==> src/rtl/top_two_pkg.sv <==
// ---------------------------------------------------------------------------
// top_two_pkg
// Shared definitions for the sequential two-largest selector.
//   state_t    : FSM encoding used by top_two_selector (IDLE, COLLECT, DONE)
//   IDX_NONE   : index value meaning "no sample recorded"
//   idx_width  : width needed to hold 1-based indices 0..n
// ---------------------------------------------------------------------------
package top_two_pkg;

    typedef enum logic [1:0] {
        IDLE    = 2'd0,
        COLLECT = 2'd1,
        DONE    = 2'd2
    } state_t;

    localparam int IDX_NONE = 0;

    // Index 0 is reserved for "none", so n samples need room for 0..n.
    function automatic int idx_width(input int n);
        return $clog2(n + 1);
    endfunction

endpackage

==> src/rtl/top_two_update.sv <==
// ---------------------------------------------------------------------------
// top_two_update
// Purely combinational next-value unit for a running top-two tracker.
// Given the accepted sample x with 1-based index k and the current
// tracker contents, produces the tracker contents after the update.
// Ports:
//   x, k                        : accepted sample and its arrival index
//   cur_l, cur_idx1             : current largest value and its index
//   cur_l2, cur_idx2            : current second-largest value and its index
//   cur_sec_valid               : cur_l2/cur_idx2 hold a real sample
//   next_*                      : updated versions of the above
// ---------------------------------------------------------------------------
module top_two_update
    import top_two_pkg::*;
#(
    parameter int W  = 4,
    parameter int IW = 3
) (
    input  logic [W-1:0]  x,
    input  logic [IW-1:0] k,
    input  logic [W-1:0]  cur_l,
    input  logic [W-1:0]  cur_l2,
    input  logic [IW-1:0] cur_idx1,
    input  logic [IW-1:0] cur_idx2,
    input  logic          cur_sec_valid,
    output logic [W-1:0]  next_l,
    output logic [W-1:0]  next_l2,
    output logic [IW-1:0] next_idx1,
    output logic [IW-1:0] next_idx2,
    output logic          next_sec_valid
);

    // Strict comparisons keep the earlier index on ties. A duplicate of the
    // maximum falls through to the second branch, so L2 may equal L. The
    // second slot is filled via sec_valid rather than by magnitude so that
    // zero-valued samples are still recorded.
    always_comb begin
        next_l         = cur_l;
        next_l2        = cur_l2;
        next_idx1      = cur_idx1;
        next_idx2      = cur_idx2;
        next_sec_valid = cur_sec_valid;
        if (k == IW'(1)) begin
            next_l    = x;
            next_idx1 = k;
        end else if (x > cur_l) begin
            next_l2        = cur_l;
            next_idx2      = cur_idx1;
            next_l         = x;
            next_idx1      = k;
            next_sec_valid = 1'b1;
        end else if (!cur_sec_valid || (x > cur_l2)) begin
            next_l2        = x;
            next_idx2      = k;
            next_sec_valid = 1'b1;
        end
    end

endmodule

==> src/rtl/top_two_selector.sv <==
// ---------------------------------------------------------------------------
// top_two_selector
// Collects N unsigned W-bit samples over a valid/ready stream after a start
// strobe, tracks the two largest values with their 1-based arrival indices,
// and pulses load for one cycle once the results are final.
// Ports:
//   clk, rst        : rising-edge clock, asynchronous active-high reset
//   St              : start strobe, only honoured in IDLE
//   din_valid, din  : sample stream input
//   din_ready       : high while collecting samples
//   L, idx1         : largest value and its index
//   L2, idx2        : second-largest value and its index (0 if none)
//   sec_valid       : L2/idx2 hold a real sample
//   busy            : job in progress (COLLECT)
//   load            : one-cycle pulse in DONE, results are final
// ---------------------------------------------------------------------------
module top_two_selector
    import top_two_pkg::*;
#(
    parameter  int W  = 4,
    parameter  int N  = 5,
    localparam int IW = idx_width(N)
) (
    input  logic          clk,
    input  logic          rst,
    input  logic          St,
    input  logic          din_valid,
    input  logic [W-1:0]  din,
    output logic          din_ready,
    output logic [W-1:0]  L,
    output logic [W-1:0]  L2,
    output logic [IW-1:0] idx1,
    output logic [IW-1:0] idx2,
    output logic          sec_valid,
    output logic          busy,
    output logic          load
);

    state_t        state;
    state_t        next_state;
    logic [IW-1:0] cnt;
    logic [IW-1:0] k;
    logic          accept;
    logic          last;

    logic [W-1:0]  upd_l;
    logic [W-1:0]  upd_l2;
    logic [IW-1:0] upd_idx1;
    logic [IW-1:0] upd_idx2;
    logic          upd_sec_valid;

    assign accept = din_valid && din_ready;
    assign k      = cnt + IW'(1);
    assign last   = accept && (k == IW'(N));

    top_two_update #(
        .W  (W),
        .IW (IW)
    ) u_update (
        .x              (din),
        .k              (k),
        .cur_l          (L),
        .cur_l2         (L2),
        .cur_idx1       (idx1),
        .cur_idx2       (idx2),
        .cur_sec_valid  (sec_valid),
        .next_l         (upd_l),
        .next_l2        (upd_l2),
        .next_idx1      (upd_idx1),
        .next_idx2      (upd_idx2),
        .next_sec_valid (upd_sec_valid)
    );

    // State register.
    always_ff @(posedge clk or posedge rst) begin
        if (rst) begin
            state <= IDLE;
        end else begin
            state <= next_state;
        end
    end

    // Next-state and handshake/status decode. All strobes are decoded from
    // the state register only, so they carry no path from the inputs.
    always_comb begin
        next_state = state;
        din_ready  = 1'b0;
        busy       = 1'b0;
        load       = 1'b0;
        case (state)
            IDLE: begin
                if (St) begin
                    next_state = COLLECT;
                end
            end
            COLLECT: begin
                din_ready = 1'b1;
                busy      = 1'b1;
                if (last) begin
                    next_state = DONE;
                end
            end
            DONE: begin
                load       = 1'b1;
                next_state = IDLE;
            end
            default: begin
                next_state = IDLE;
            end
        endcase
    end

    // Result registers and sample counter. A start clears the previous
    // job's results; otherwise results hold until the next start.
    always_ff @(posedge clk or posedge rst) begin
        if (rst) begin
            cnt       <= '0;
            L         <= '0;
            L2        <= '0;
            idx1      <= IW'(IDX_NONE);
            idx2      <= IW'(IDX_NONE);
            sec_valid <= 1'b0;
        end else if ((state == IDLE) && St) begin
            cnt       <= '0;
            L         <= '0;
            L2        <= '0;
            idx1      <= IW'(IDX_NONE);
            idx2      <= IW'(IDX_NONE);
            sec_valid <= 1'b0;
        end else if (accept) begin
            cnt       <= k;
            L         <= upd_l;
            L2        <= upd_l2;
            idx1      <= upd_idx1;
            idx2      <= upd_idx2;
            sec_valid <= upd_sec_valid;
        end
    end

endmodule

==> config.mk <==
export PLATFORM = asap7
export DESIGN_NAME = top_two_selector
export DESIGN_NICKNAME = d
export VERILOG_FILES = /design/src/rtl/top_two_pkg.sv /design/src/rtl/top_two_update.sv /design/src/rtl/top_two_selector.sv
export SDC_FILE = /design/constraint.sdc
export NUM_CORES = 1
export LEC_CHECK = 0
export BUFFER_PORTS_ARGS = -buffer_cell BUFx2_ASAP7_75t_R
export CORE_UTILIZATION = 50
export CORNER = WC
export CTS_BUF_LIST = BUFx16f_ASAP7_75t_R
export CTS_CLUSTER_SIZE = 20
export DETAILED_ROUTE_END_ITERATION = 12
export PLACE_DENSITY = 0.84
export SETUP_SLACK_MARGIN = 15.0
export SKIP_LAST_GASP = 1
export SYNTH_ARGS = -nofsm -noshare
export SYNTH_HDL_FRONTEND = slang
export SYNTH_SLANG_ARGS = --single-unit
==> constraint.sdc <==
# times in ps, capacitances in fF
create_clock -name clk -period 332 [get_ports clk]
set_input_delay 16.6 -clock clk [delete_from_list [all_inputs] [get_ports clk]]
set_output_delay 16.6 -clock clk [all_outputs]
set_load 2 [all_outputs]
# Yosys cells after proc, flatten, opt, wreduce, memory -nomap -nowiden
# Index checks and enable logic that the tools add are counted.
# op_classes
order_cmp,2
n_mux,30
eq_ne,7
n_reduce_logical,12
add_sub_neg,1
# ops
cell,n
4-bit two-way mux,9
3-bit two-way mux,11
4-bit greater-than comparator,2
1-bit two-way mux,7
"2-bit != test, second input constant",3
3-bit nonzero test,2
2-bit two-way mux,2
2-bit case mux with 2 select lines,1
2-bit AND reduction,2
"3-bit by 1-bit adder with 3-bit output, second input constant",1
"3-bit by 1-bit == test with 1-bit output, second input constant",1
"3-bit == test, second input constant",1
1-bit logical AND,3
3-bit AND reduction,1
"2-bit by 1-bit == test with 1-bit output, second input constant",1
"2-bit == test, second input constant",1
2-bit zero test,1
2-bit nonzero test,1
1-bit zero test,1
1-bit logical OR,1
# totals
output_inout_bits,18
elab_cells,59
input_bits,8
regBits,20

# Logic depth before layout (Yosys ltp)
# Gate-level depths: netlist of run 1.
# logic_depth
word_depth,7
mapped_depth,6
depth_no_buf,5

# Cells and area by module
# A second synthesis of run 1 with hierarchy kept.
# hier_totals
cells_unflattened,167
hier_area_um2,21.287
# by_module_without_submodules
mod,area_per_inst_um2,n_inst,cells_each,seq_area_each_um2
top_two_selector,14.522,1,98,7.582
top_two_update,6.765,1,69,0.000

# Worst setup path after synthesis of run 1
# No wires, ideal clock.
# synth_timing
path_kind,register to register
start,reg L[3]
end,reg L2[2]
arrival_time_ps,342.2
required_ps,293.4
n_path_buf,0
path_slack_ps,-48.8
path_stages_with_launch,6
path_cell_list,DFFASRHQNx1 -> AO22x1 -> AO221x1 -> AO21x2 -> OR3x1 -> OAI21x1
# synth_via
elab_chain_cells,5
# synth_lines
item,line,rtl
from (decl),top_two_selector.sv:30,"output logic [W-1:0] L,"
from (signal assigned),top_two_selector.sv:132,L <= upd_l;
4-bit greater-than comparator (*),top_two_update.sv:46,end else if (x > cur_l) begin
4-bit two-way mux,top_two_update.sv:46,
4-bit two-way mux,top_two_update.sv:43,if (k == IW'(1)) begin
4-bit two-way mux,top_two_selector.sv:130,end else if (accept) begin
4-bit two-way mux,top_two_selector.sv:123,end else if ((state == IDLE) && St) begin
to (signal assigned),top_two_selector.sv:133,L2 <= upd_l2;
to (decl),top_two_selector.sv:31,"output logic [W-1:0] L2,"
# Mark *: on every way between the ends. The rest lies on a longest branch, timed or not. The select of a mux whose other input is x is not followed.
# A chain may end at the register's enable or synchronous reset.

# Worst setup path after layout of run 1
# layout_timing
start,reg L[3]
end,reg idx2[0]
# layout_via
elab_chain_cells,5
# layout_lines
item,line,rtl
4-bit greater-than comparator (*),top_two_update.sv:46,
3-bit two-way mux,top_two_update.sv:46,
3-bit two-way mux,top_two_update.sv:43,
3-bit two-way mux,top_two_selector.sv:130,
3-bit two-way mux,top_two_selector.sv:123,
to (signal assigned),top_two_selector.sv:121,idx2 <= IW'(IDX_NONE);
to (signal assigned),top_two_selector.sv:128,idx2 <= IW'(IDX_NONE);
to (signal assigned),top_two_selector.sv:135,idx2 <= upd_idx2;
to (decl),top_two_selector.sv:33,"output logic [IW-1:0] idx2,"
# Marks and branches as above.

==> results.md, run 1 <==
* Fmax at 2700 MHz
* Power share of the clock group at 0.147
* WL M2 at 139 µm
* Fin worst setup slack at -38.2 ps
* Synth area leaders: DFFASRHQNx1, INVx1, NAND2x1, AND3x1, OR3x1
* Min cycle time layout at 370 ps
* Slew headroom at 0.134
* Crit path max-delay family: compound AO/OA/AOI/OAI gates
* Commonest non-fill, non-tap cells in the layout: BUFx2, INVx1, DFFASRHQNx1, TIEHIx1, NAND2x1
* Largest fanout on the critical path at 8
* DR vias/cell at 6.09
* Worst Hold Class: in -> reg
* Hold_buf cts at 0
* PwrDens at 18100 nW/µm²
* Sw power at 0.000178 W
* Clk slew on worst S/H paths at 14 ps
* Final net count at 225
* Share of cells above drive strength 1 at 0.460
* H-tree levels at 1
* Root Buffer: BUFx16f
* Combinational power share at 0.624
* DR vias at 1577
* First-pass GRT wire length at 652 µm
* Yosys reg bits at 20
* Final setup vio count at 15
* CTS tree: built
* Clock sinks at 20
* Critical Path Start Type: flip-flop
* Final wirelength at 394 µm
* Seq pwr share at 0.228
* Max-slew violation count at 0
* Detail Route M4 WL at 39 µm
* Iter 0 DRT Violations at 34
* Max clock buf depth at 2
* WP buf/inv at 0
* Die height at 8.13 µm
* Synth top area share at 0.403
* Total Die Area at 66.1 µm²
* Number of global-route vias before repair at 1450
* Clock Skew at 2.01 ps
* Layout area overhead at 38.3%
* Worst EP required at 347 ps
* Remaining Overflow, GRT at 0
* Antenna cells at 0
* Sequential area share after synthesis at 0.403
* Routability Congestion at 0.510
* Synth cell types at 33
* VDD IR max at 6.08 mV
* Synth Cell Area at 18.8 µm²
* Final Hold Viols at 0
* Sw frac at 0.378
* Failing checks: setup timing
* Input/output buffers at 25
* CP cell instances: OA222x2, AO221x1, AO21x2, OR3x1, OAI21x1
* First-pass iteration count of the detailed router at 2
* Synthesis Warnings at 1
* RSZ-0062 raised after global routing: true
* Slowest stage cell, crit path: DFFASRHQNx1
* Initial Util at 0.519
* Outcome: finished, violations left
* GR Util All Layers at 0.0772
* Row count at 22
* Worst slew pin tran at 277 ps
* M3 wire length at 203 µm
* Reg-to-reg slack, setup at -38 ps
* Syn Area/Cell at 0.136 µm²
* Wire per inst at 1.52 µm
* Most common cell after layout, fill and taps aside: BUFx2
* CTS Buf Count at 3
* Max-Cap Viols at 0
* Area leader, netlist: DFFASRHQNx1
* Mapped Cells at 138
* Boundary pin count at 26
* Internal at 0.000292 W
* Util after Layout at 0.718
* Final worst path period share at 1.11
* Leakage at 262 nW
* Die X at 8.13 µm
* HPWL Detailed at 302 µm
* Largest net degree at the start of global routing at 21
* Arr. time, crit path at 386 ps
* Hold_ws at 29.3 ps
* Critical path's largest stage delay at 102 ps
* DRC at 0
* Dpl ws at -42.2 ps
* Worst-Skew Late Latency at 50 ps
* Critical path class: reg -> reg
* Critical path capture point type: flip-flop
* Core box area at 36.2 µm²
* Routed Antenna Nets at 0
* Tot Pwr at 0.000471 W
layout make-up:
class                      count  area [µm²]
fill                         190        10.2
multi-input combinational     89        9.72
sequential                    20        7.58
timing repair buffer          61        4.61
tap                           44        1.28
inverter                      22       0.977
clock buffer                   3       0.962
tie                           20       0.875
power groups by stage:
stage                      Clock, W  Combinational (W)  Sequential [W]
after floorplan                   0           0.000207        0.000110
after global placement            0           0.000267        0.000109
after detailed placement          0           0.000273        0.000109
after CTS                 0.0000696           0.000291        0.000107
after global routing      0.0000714           0.000307        0.000109
final                     0.0000693           0.000294        0.000107
cells in the mapped netlist:
cell,n
INVx1,22
DFFASRHQNx1,20
NAND2x1,11
AND3x1,10
OR3x1,10
AO21x2,7
OAI21x1,7
AO21x1,6
AND2x2,5
AO22x1,4
OA21x2,4
NOR2x1,3
XNOR2x2,3
AO221x1,2
AO22x2,2
BUFx2,2
BUFx6f,2
OR2x2,2
OR2x4,2
AND4x1,1
AND4x2,1
AO221x2,1
AOI211x1,1
AOI22x1,1
BUFx4f,1
BUFx5,1
NAND3x1,1
NOR2x2,1
OA211x2,1
OA221x2,1
OA222x2,1
OA22x2,1
TIEHIx1,1
timing repair:
action,CTS,global route
endpoints found under the setup margin,16,18
setup buffers,7,3
pin swaps,14,6
resized for setup,5,2
cloned,0,0
final timing paths:
path	start	end	depth (start not counted)
worst min-delay path	din[0]	L[0]$_DFFE_PP0P_	3
max in group asynchronous	rst	L[2]$_DFFE_PP0P_	2
worst max-delay path	L[3]$_DFFE_PP0P_	idx2[0]$_DFFE_PP0P_	5
worst max register to register	L[3]$_DFFE_PP0P_	idx2[0]$_DFFE_PP0P_	5
worst min register to register	idx2[1]$_DFFE_PP0P_	idx2[1]$_DFFE_PP0P_	2
min in group asynchronous	rst	idx2[0]$_DFFE_PP0P_	2
per-stage QoR:
| step | setup TNS, ps | instance area, µm² | std cells |
|---|---|---|---|
| 6_report | -404 | 26.0 | 259 |
| 5_1_grt | -505 | 26.0 | 259 |
| 4_1_cts | -355 | 25.8 | 257 |
| 3_5_place_dp | -483 | 24.1 | 247 |
| 3_3_place_gp | -419 | 24.1 | 247 |
| 2_1_floorplan | -584 | 19.7 | 157 |
flip-flops by register name, summed over array words and instances (netlist names):
register   count
cnt            3
L2             4
idx2           3
idx1           3
sec_valid      1
state          2
L              4
routing by layer:
| metal | vias to the layer above | track usage | part of all wire |
|---|---|---|---|
| M1 | 604 | - | - |
| M2 | 864 | 0.153 | 0.35 |
| M3 | 92 | 0.167 | 0.52 |
| M4 | 17 | 0.0306 | 0.099 |
| M5 | 0 | 0.0242 | 0.030 |
| M6 | 0 | 0 | 0 |
| M7 | - | 0 | 0 |
cells by family after synthesis:
logic type / synth area share
other: 0.00233
DFF: 0.403
AOI/OAI and AO/OA: 0.251
xor gates and xnor gates: 0.0256
buffers and inverters: 0.0868
and+or+nand+nor: 0.231
worst reg2reg max path, delay by kind of cell (launching register included):
kind | cells | stage delay (ps)
AO/OA/AOI/OAI | 4 | 178
AND/OR/NAND/NOR | 1 | 55
flip-flops | 1 | 102
Power figures use the tool's default switching activity.
==> inputs of run 2 (changes only) <==
==> constraint.sdc (replaced) <==
# times in ps, capacitances in fF
create_clock -name clk -period 332 [get_ports clk]
set_input_delay 49.8 -clock clk [delete_from_list [all_inputs] [get_ports clk]]
set_output_delay 49.8 -clock clk [all_outputs]
set_load 2 [all_outputs]
==> run 2 against run 1 <==
  * The run still ends with setup timing unresolved
  * Power rose by 0.86%
  * Clock skew fell by 0.23 ps
  * Register-to-register slack got worse by 3 ps
  * Critical path depth did not move
  * Setup slack got worse by 2.6 ps
  * Critical path type unchanged
  * Critical endpoint is now L2[0]$_DFFE_PP0P_
  * Largest power group unchanged
  * Highest routed layer unchanged
==> results.md, run 2 (synthesis results as in run 1) <==
* Outcome: finished, violations left
* Failing checks: setup timing
* Arr. time, crit path at 388 ps (+3 ps)
* DR vias/cell at 5.95 (-2.3%)
* Layout Cells excl Fill at 261 (+0.77%)
* Leakage at 273 nW (+4.2%)
* Critical Path Start Type: flip-flop
* Iter 0 DRT Violations at 10 (-71%)
* H-tree levels at 1 (unchanged)
* CTS tree: built
* Worst Hold Class: in -> async
* Largest fanout on the critical path at 8 (unchanged)
* Critical path capture point type: flip-flop
* Share of cells above drive strength 1 at 0.479 (+0.0188)
* Worst path depth at 5 (unchanged)
* Placed Cells at 252 (+2.0%)
* Power share of the clock group at 0.146 (about the same)
* DR vias at 1552 (-1.6%)
* Critical path class: reg -> reg
* VDD IR max at 6.73 mV (+11%)
* Sw power at 0.000179 W (+0.41%)
* GR Util All Layers at 0.0773 (+0.0000929)
* WL M2 at 140 µm (+0.72%)
* Clk slew on worst S/H paths at 14 ps (about the same)
* Clock Skew at 1.78 ps (-0.229 ps)
* Routed Antenna Nets at 0 (unchanged)
* Remaining Overflow, GRT at 0 (unchanged)
* CP cell instances: OA222x2, AO221x1, AO21x2, OR3x1, OAI21x1
* Number of global-route vias before repair at 1519 (+4.8%)
* M3 wire length at 221 µm (+8.9%)
* Total Die Area at 66.1 µm² (unchanged)
* PwrDens at 17900 nW/µm² (-0.81%)
* Largest net degree at the start of global routing at 12 (-43%)
* Routability Congestion at 0.516 (+1.3%)
* Critical path's largest stage delay at 105 ps (+3 ps)
* Commonest non-fill, non-tap cells in the layout: BUFx2, DFFASRHQNx1, TIEHIx1, INVx1, NAND2x1
* Fin worst setup slack at -40.8 ps (-2.63 ps)
* Worst-Skew Late Latency at 50 ps (about the same)
* WP buf/inv at 0 (unchanged)
* Row count at 22 (unchanged)
* Max-Cap Viols at 0 (unchanged)
* Root Buffer: BUFx16f
* Tot Pwr at 0.000475 W (+0.86%)
* Input/output buffers at 25 (unchanged)
* First-pass iteration count of the detailed router at 2 (unchanged)
* Die X at 8.13 µm (unchanged)
* Biggest regs: L2 (4), L (4)
* Max-slew violation count at 0 (unchanged)
* Slowest stage cell, crit path: DFFASRHQNx1
* Max clock buf depth at 2 (unchanged)
* Core box area at 36.2 µm² (unchanged)
* Wire per inst at 1.56 µm (+2.8%)
* Final net count at 227 (+0.89%)
* Antenna cells at 0 (unchanged)
* Most common cell after layout, fill and taps aside: BUFx2
* Final setup vio count at 17 (+2)
* Detail Route M4 WL at 35 µm (-10%)
* Clock sinks at 20 (unchanged)
* Boundary pin count at 26 (unchanged)
* Final worst path period share at 1.12 (+0.00791)
* Sw frac at 0.376 (-0.00167)
* Internal at 0.000296 W (+1.1%)
* Crit path max-delay family: compound AO/OA/AOI/OAI gates
* Combinational power share at 0.623 (about the same)
* Fmax at 2680 MHz (-0.70%)
* Reg-to-reg slack, setup at -41 ps (-3 ps)
* Die height at 8.13 µm (unchanged)
* HPWL Detailed at 310 µm (+2.7%)
* Slew headroom at 0.548 (+0.414)
* CTS Buf Count at 3 (unchanged)
* Min cycle time layout at 373 ps (+2.63 ps)
* Worst slew pin tran at 145 ps (-132 ps)
* Worst EP required at 348 ps (about the same)
* First-pass GRT wire length at 669 µm (+2.6%)
* Initial Util at 0.519 (unchanged)
* Critical R2R Launch: L[3]$_DFFE_PP0P_
* CP startpoint: L[3]$_DFFE_PP0P_
* Reg2Reg Depth at 5 (unchanged)
* DRC at 0 (unchanged)
* Final wirelength at 408 µm (+3.6%)
* Layout area overhead at 40.6%
* Fill cells at 183 (-3.7%)
* RSZ-0062 raised after global routing: true
* Crit path capture: L2[0]$_DFFE_PP0P_
* Final Hold Viols at 0 (unchanged)
* Seq pwr share at 0.231 (+0.003)
* R2R Path End: L2[0]$_DFFE_PP0P_
[run 2: changes by cell type in the layout (fill, tap and decap cells not counted), sizes merged]
| cell | delta |
|---|---|
| BUF | +2 |
[run 2: area by class of cell]
class                           count  area (µm²)  share of cell area
Tap cell                           44        1.28              0.0485
Tie cell                           20       0.875              0.0331
Multi-Input combinational cell     89        9.75               0.369
Inverter                           22       0.991              0.0375
Clock buffer                        3       0.962              0.0364
Sequential cell                    20        7.58               0.287
Timing Repair Buffer               63        5.00               0.189
[run 2: stage by stage]
step	TNS, ps	worst slack (ps)	cell area [µm²]	util	hold slack [ps]
finish	-466	-40.8	26.4	0.730	37.4
global route	-615	-52.0	26.4	0.730	43.9
CTS	-431	-40.2	26.2	0.722	39.4
detailed placement	-509	-40.9	24.5	0.676	93.5
global placement	-436	-32.6	24.5	0.676	91.6
floorplan	-584	-48.8	19.7	-	79.4
[run 2: worst min-delay path by stage]
stage / startpoint / endpoint / slack (ps) / cells after the start
floorplan: din[0] / L[0]$_DFFE_PP0P_ / 79 / 2
finish: rst / idx2[1]$_DFFE_PP0P_ / 37 / 2
global placement: rst / idx2[1]$_DFFE_PP0P_ / 92 / 2
global route: rst / idx2[0]$_DFFE_PP0P_ / 44 / 2
CTS: rst / idx2[1]$_DFFE_PP0P_ / 39 / 2
detailed placement: rst / idx2[1]$_DFFE_PP0P_ / 94 / 2
[run 2: power by group through the flow]
stage          clock network [W]  registers, W  logic (W)
2_1_floorplan                  0      0.000110   0.000207
3_3_place_gp                   0      0.000109   0.000269
3_5_place_dp                   0      0.000110   0.000273
4_1_cts                0.0000692      0.000110   0.000291
5_1_grt                0.0000710      0.000112   0.000308
6_report               0.0000693      0.000110   0.000296
[run 2: metal layers]
metal | up-vias | track usage | share of wire
M1 | 608 | - | -
M2 | 850 | 0.154 | 0.34
M3 | 81 | 0.175 | 0.54
M4 | 13 | 0.0218 | 0.086
M5 | 0 | 0.0223 | 0.027
M6 | 0 | 0 | 0
M7 | - | 0 | 0
[run 2: repair_timing]
item / 4_1_cts / 5_1_grt
setup endpoints to repair: 19 / 19
setup buffers: 4 / 2
hold buffers: 0 / 0
resized for setup: 16 / 6
pin swaps: 7 / 5
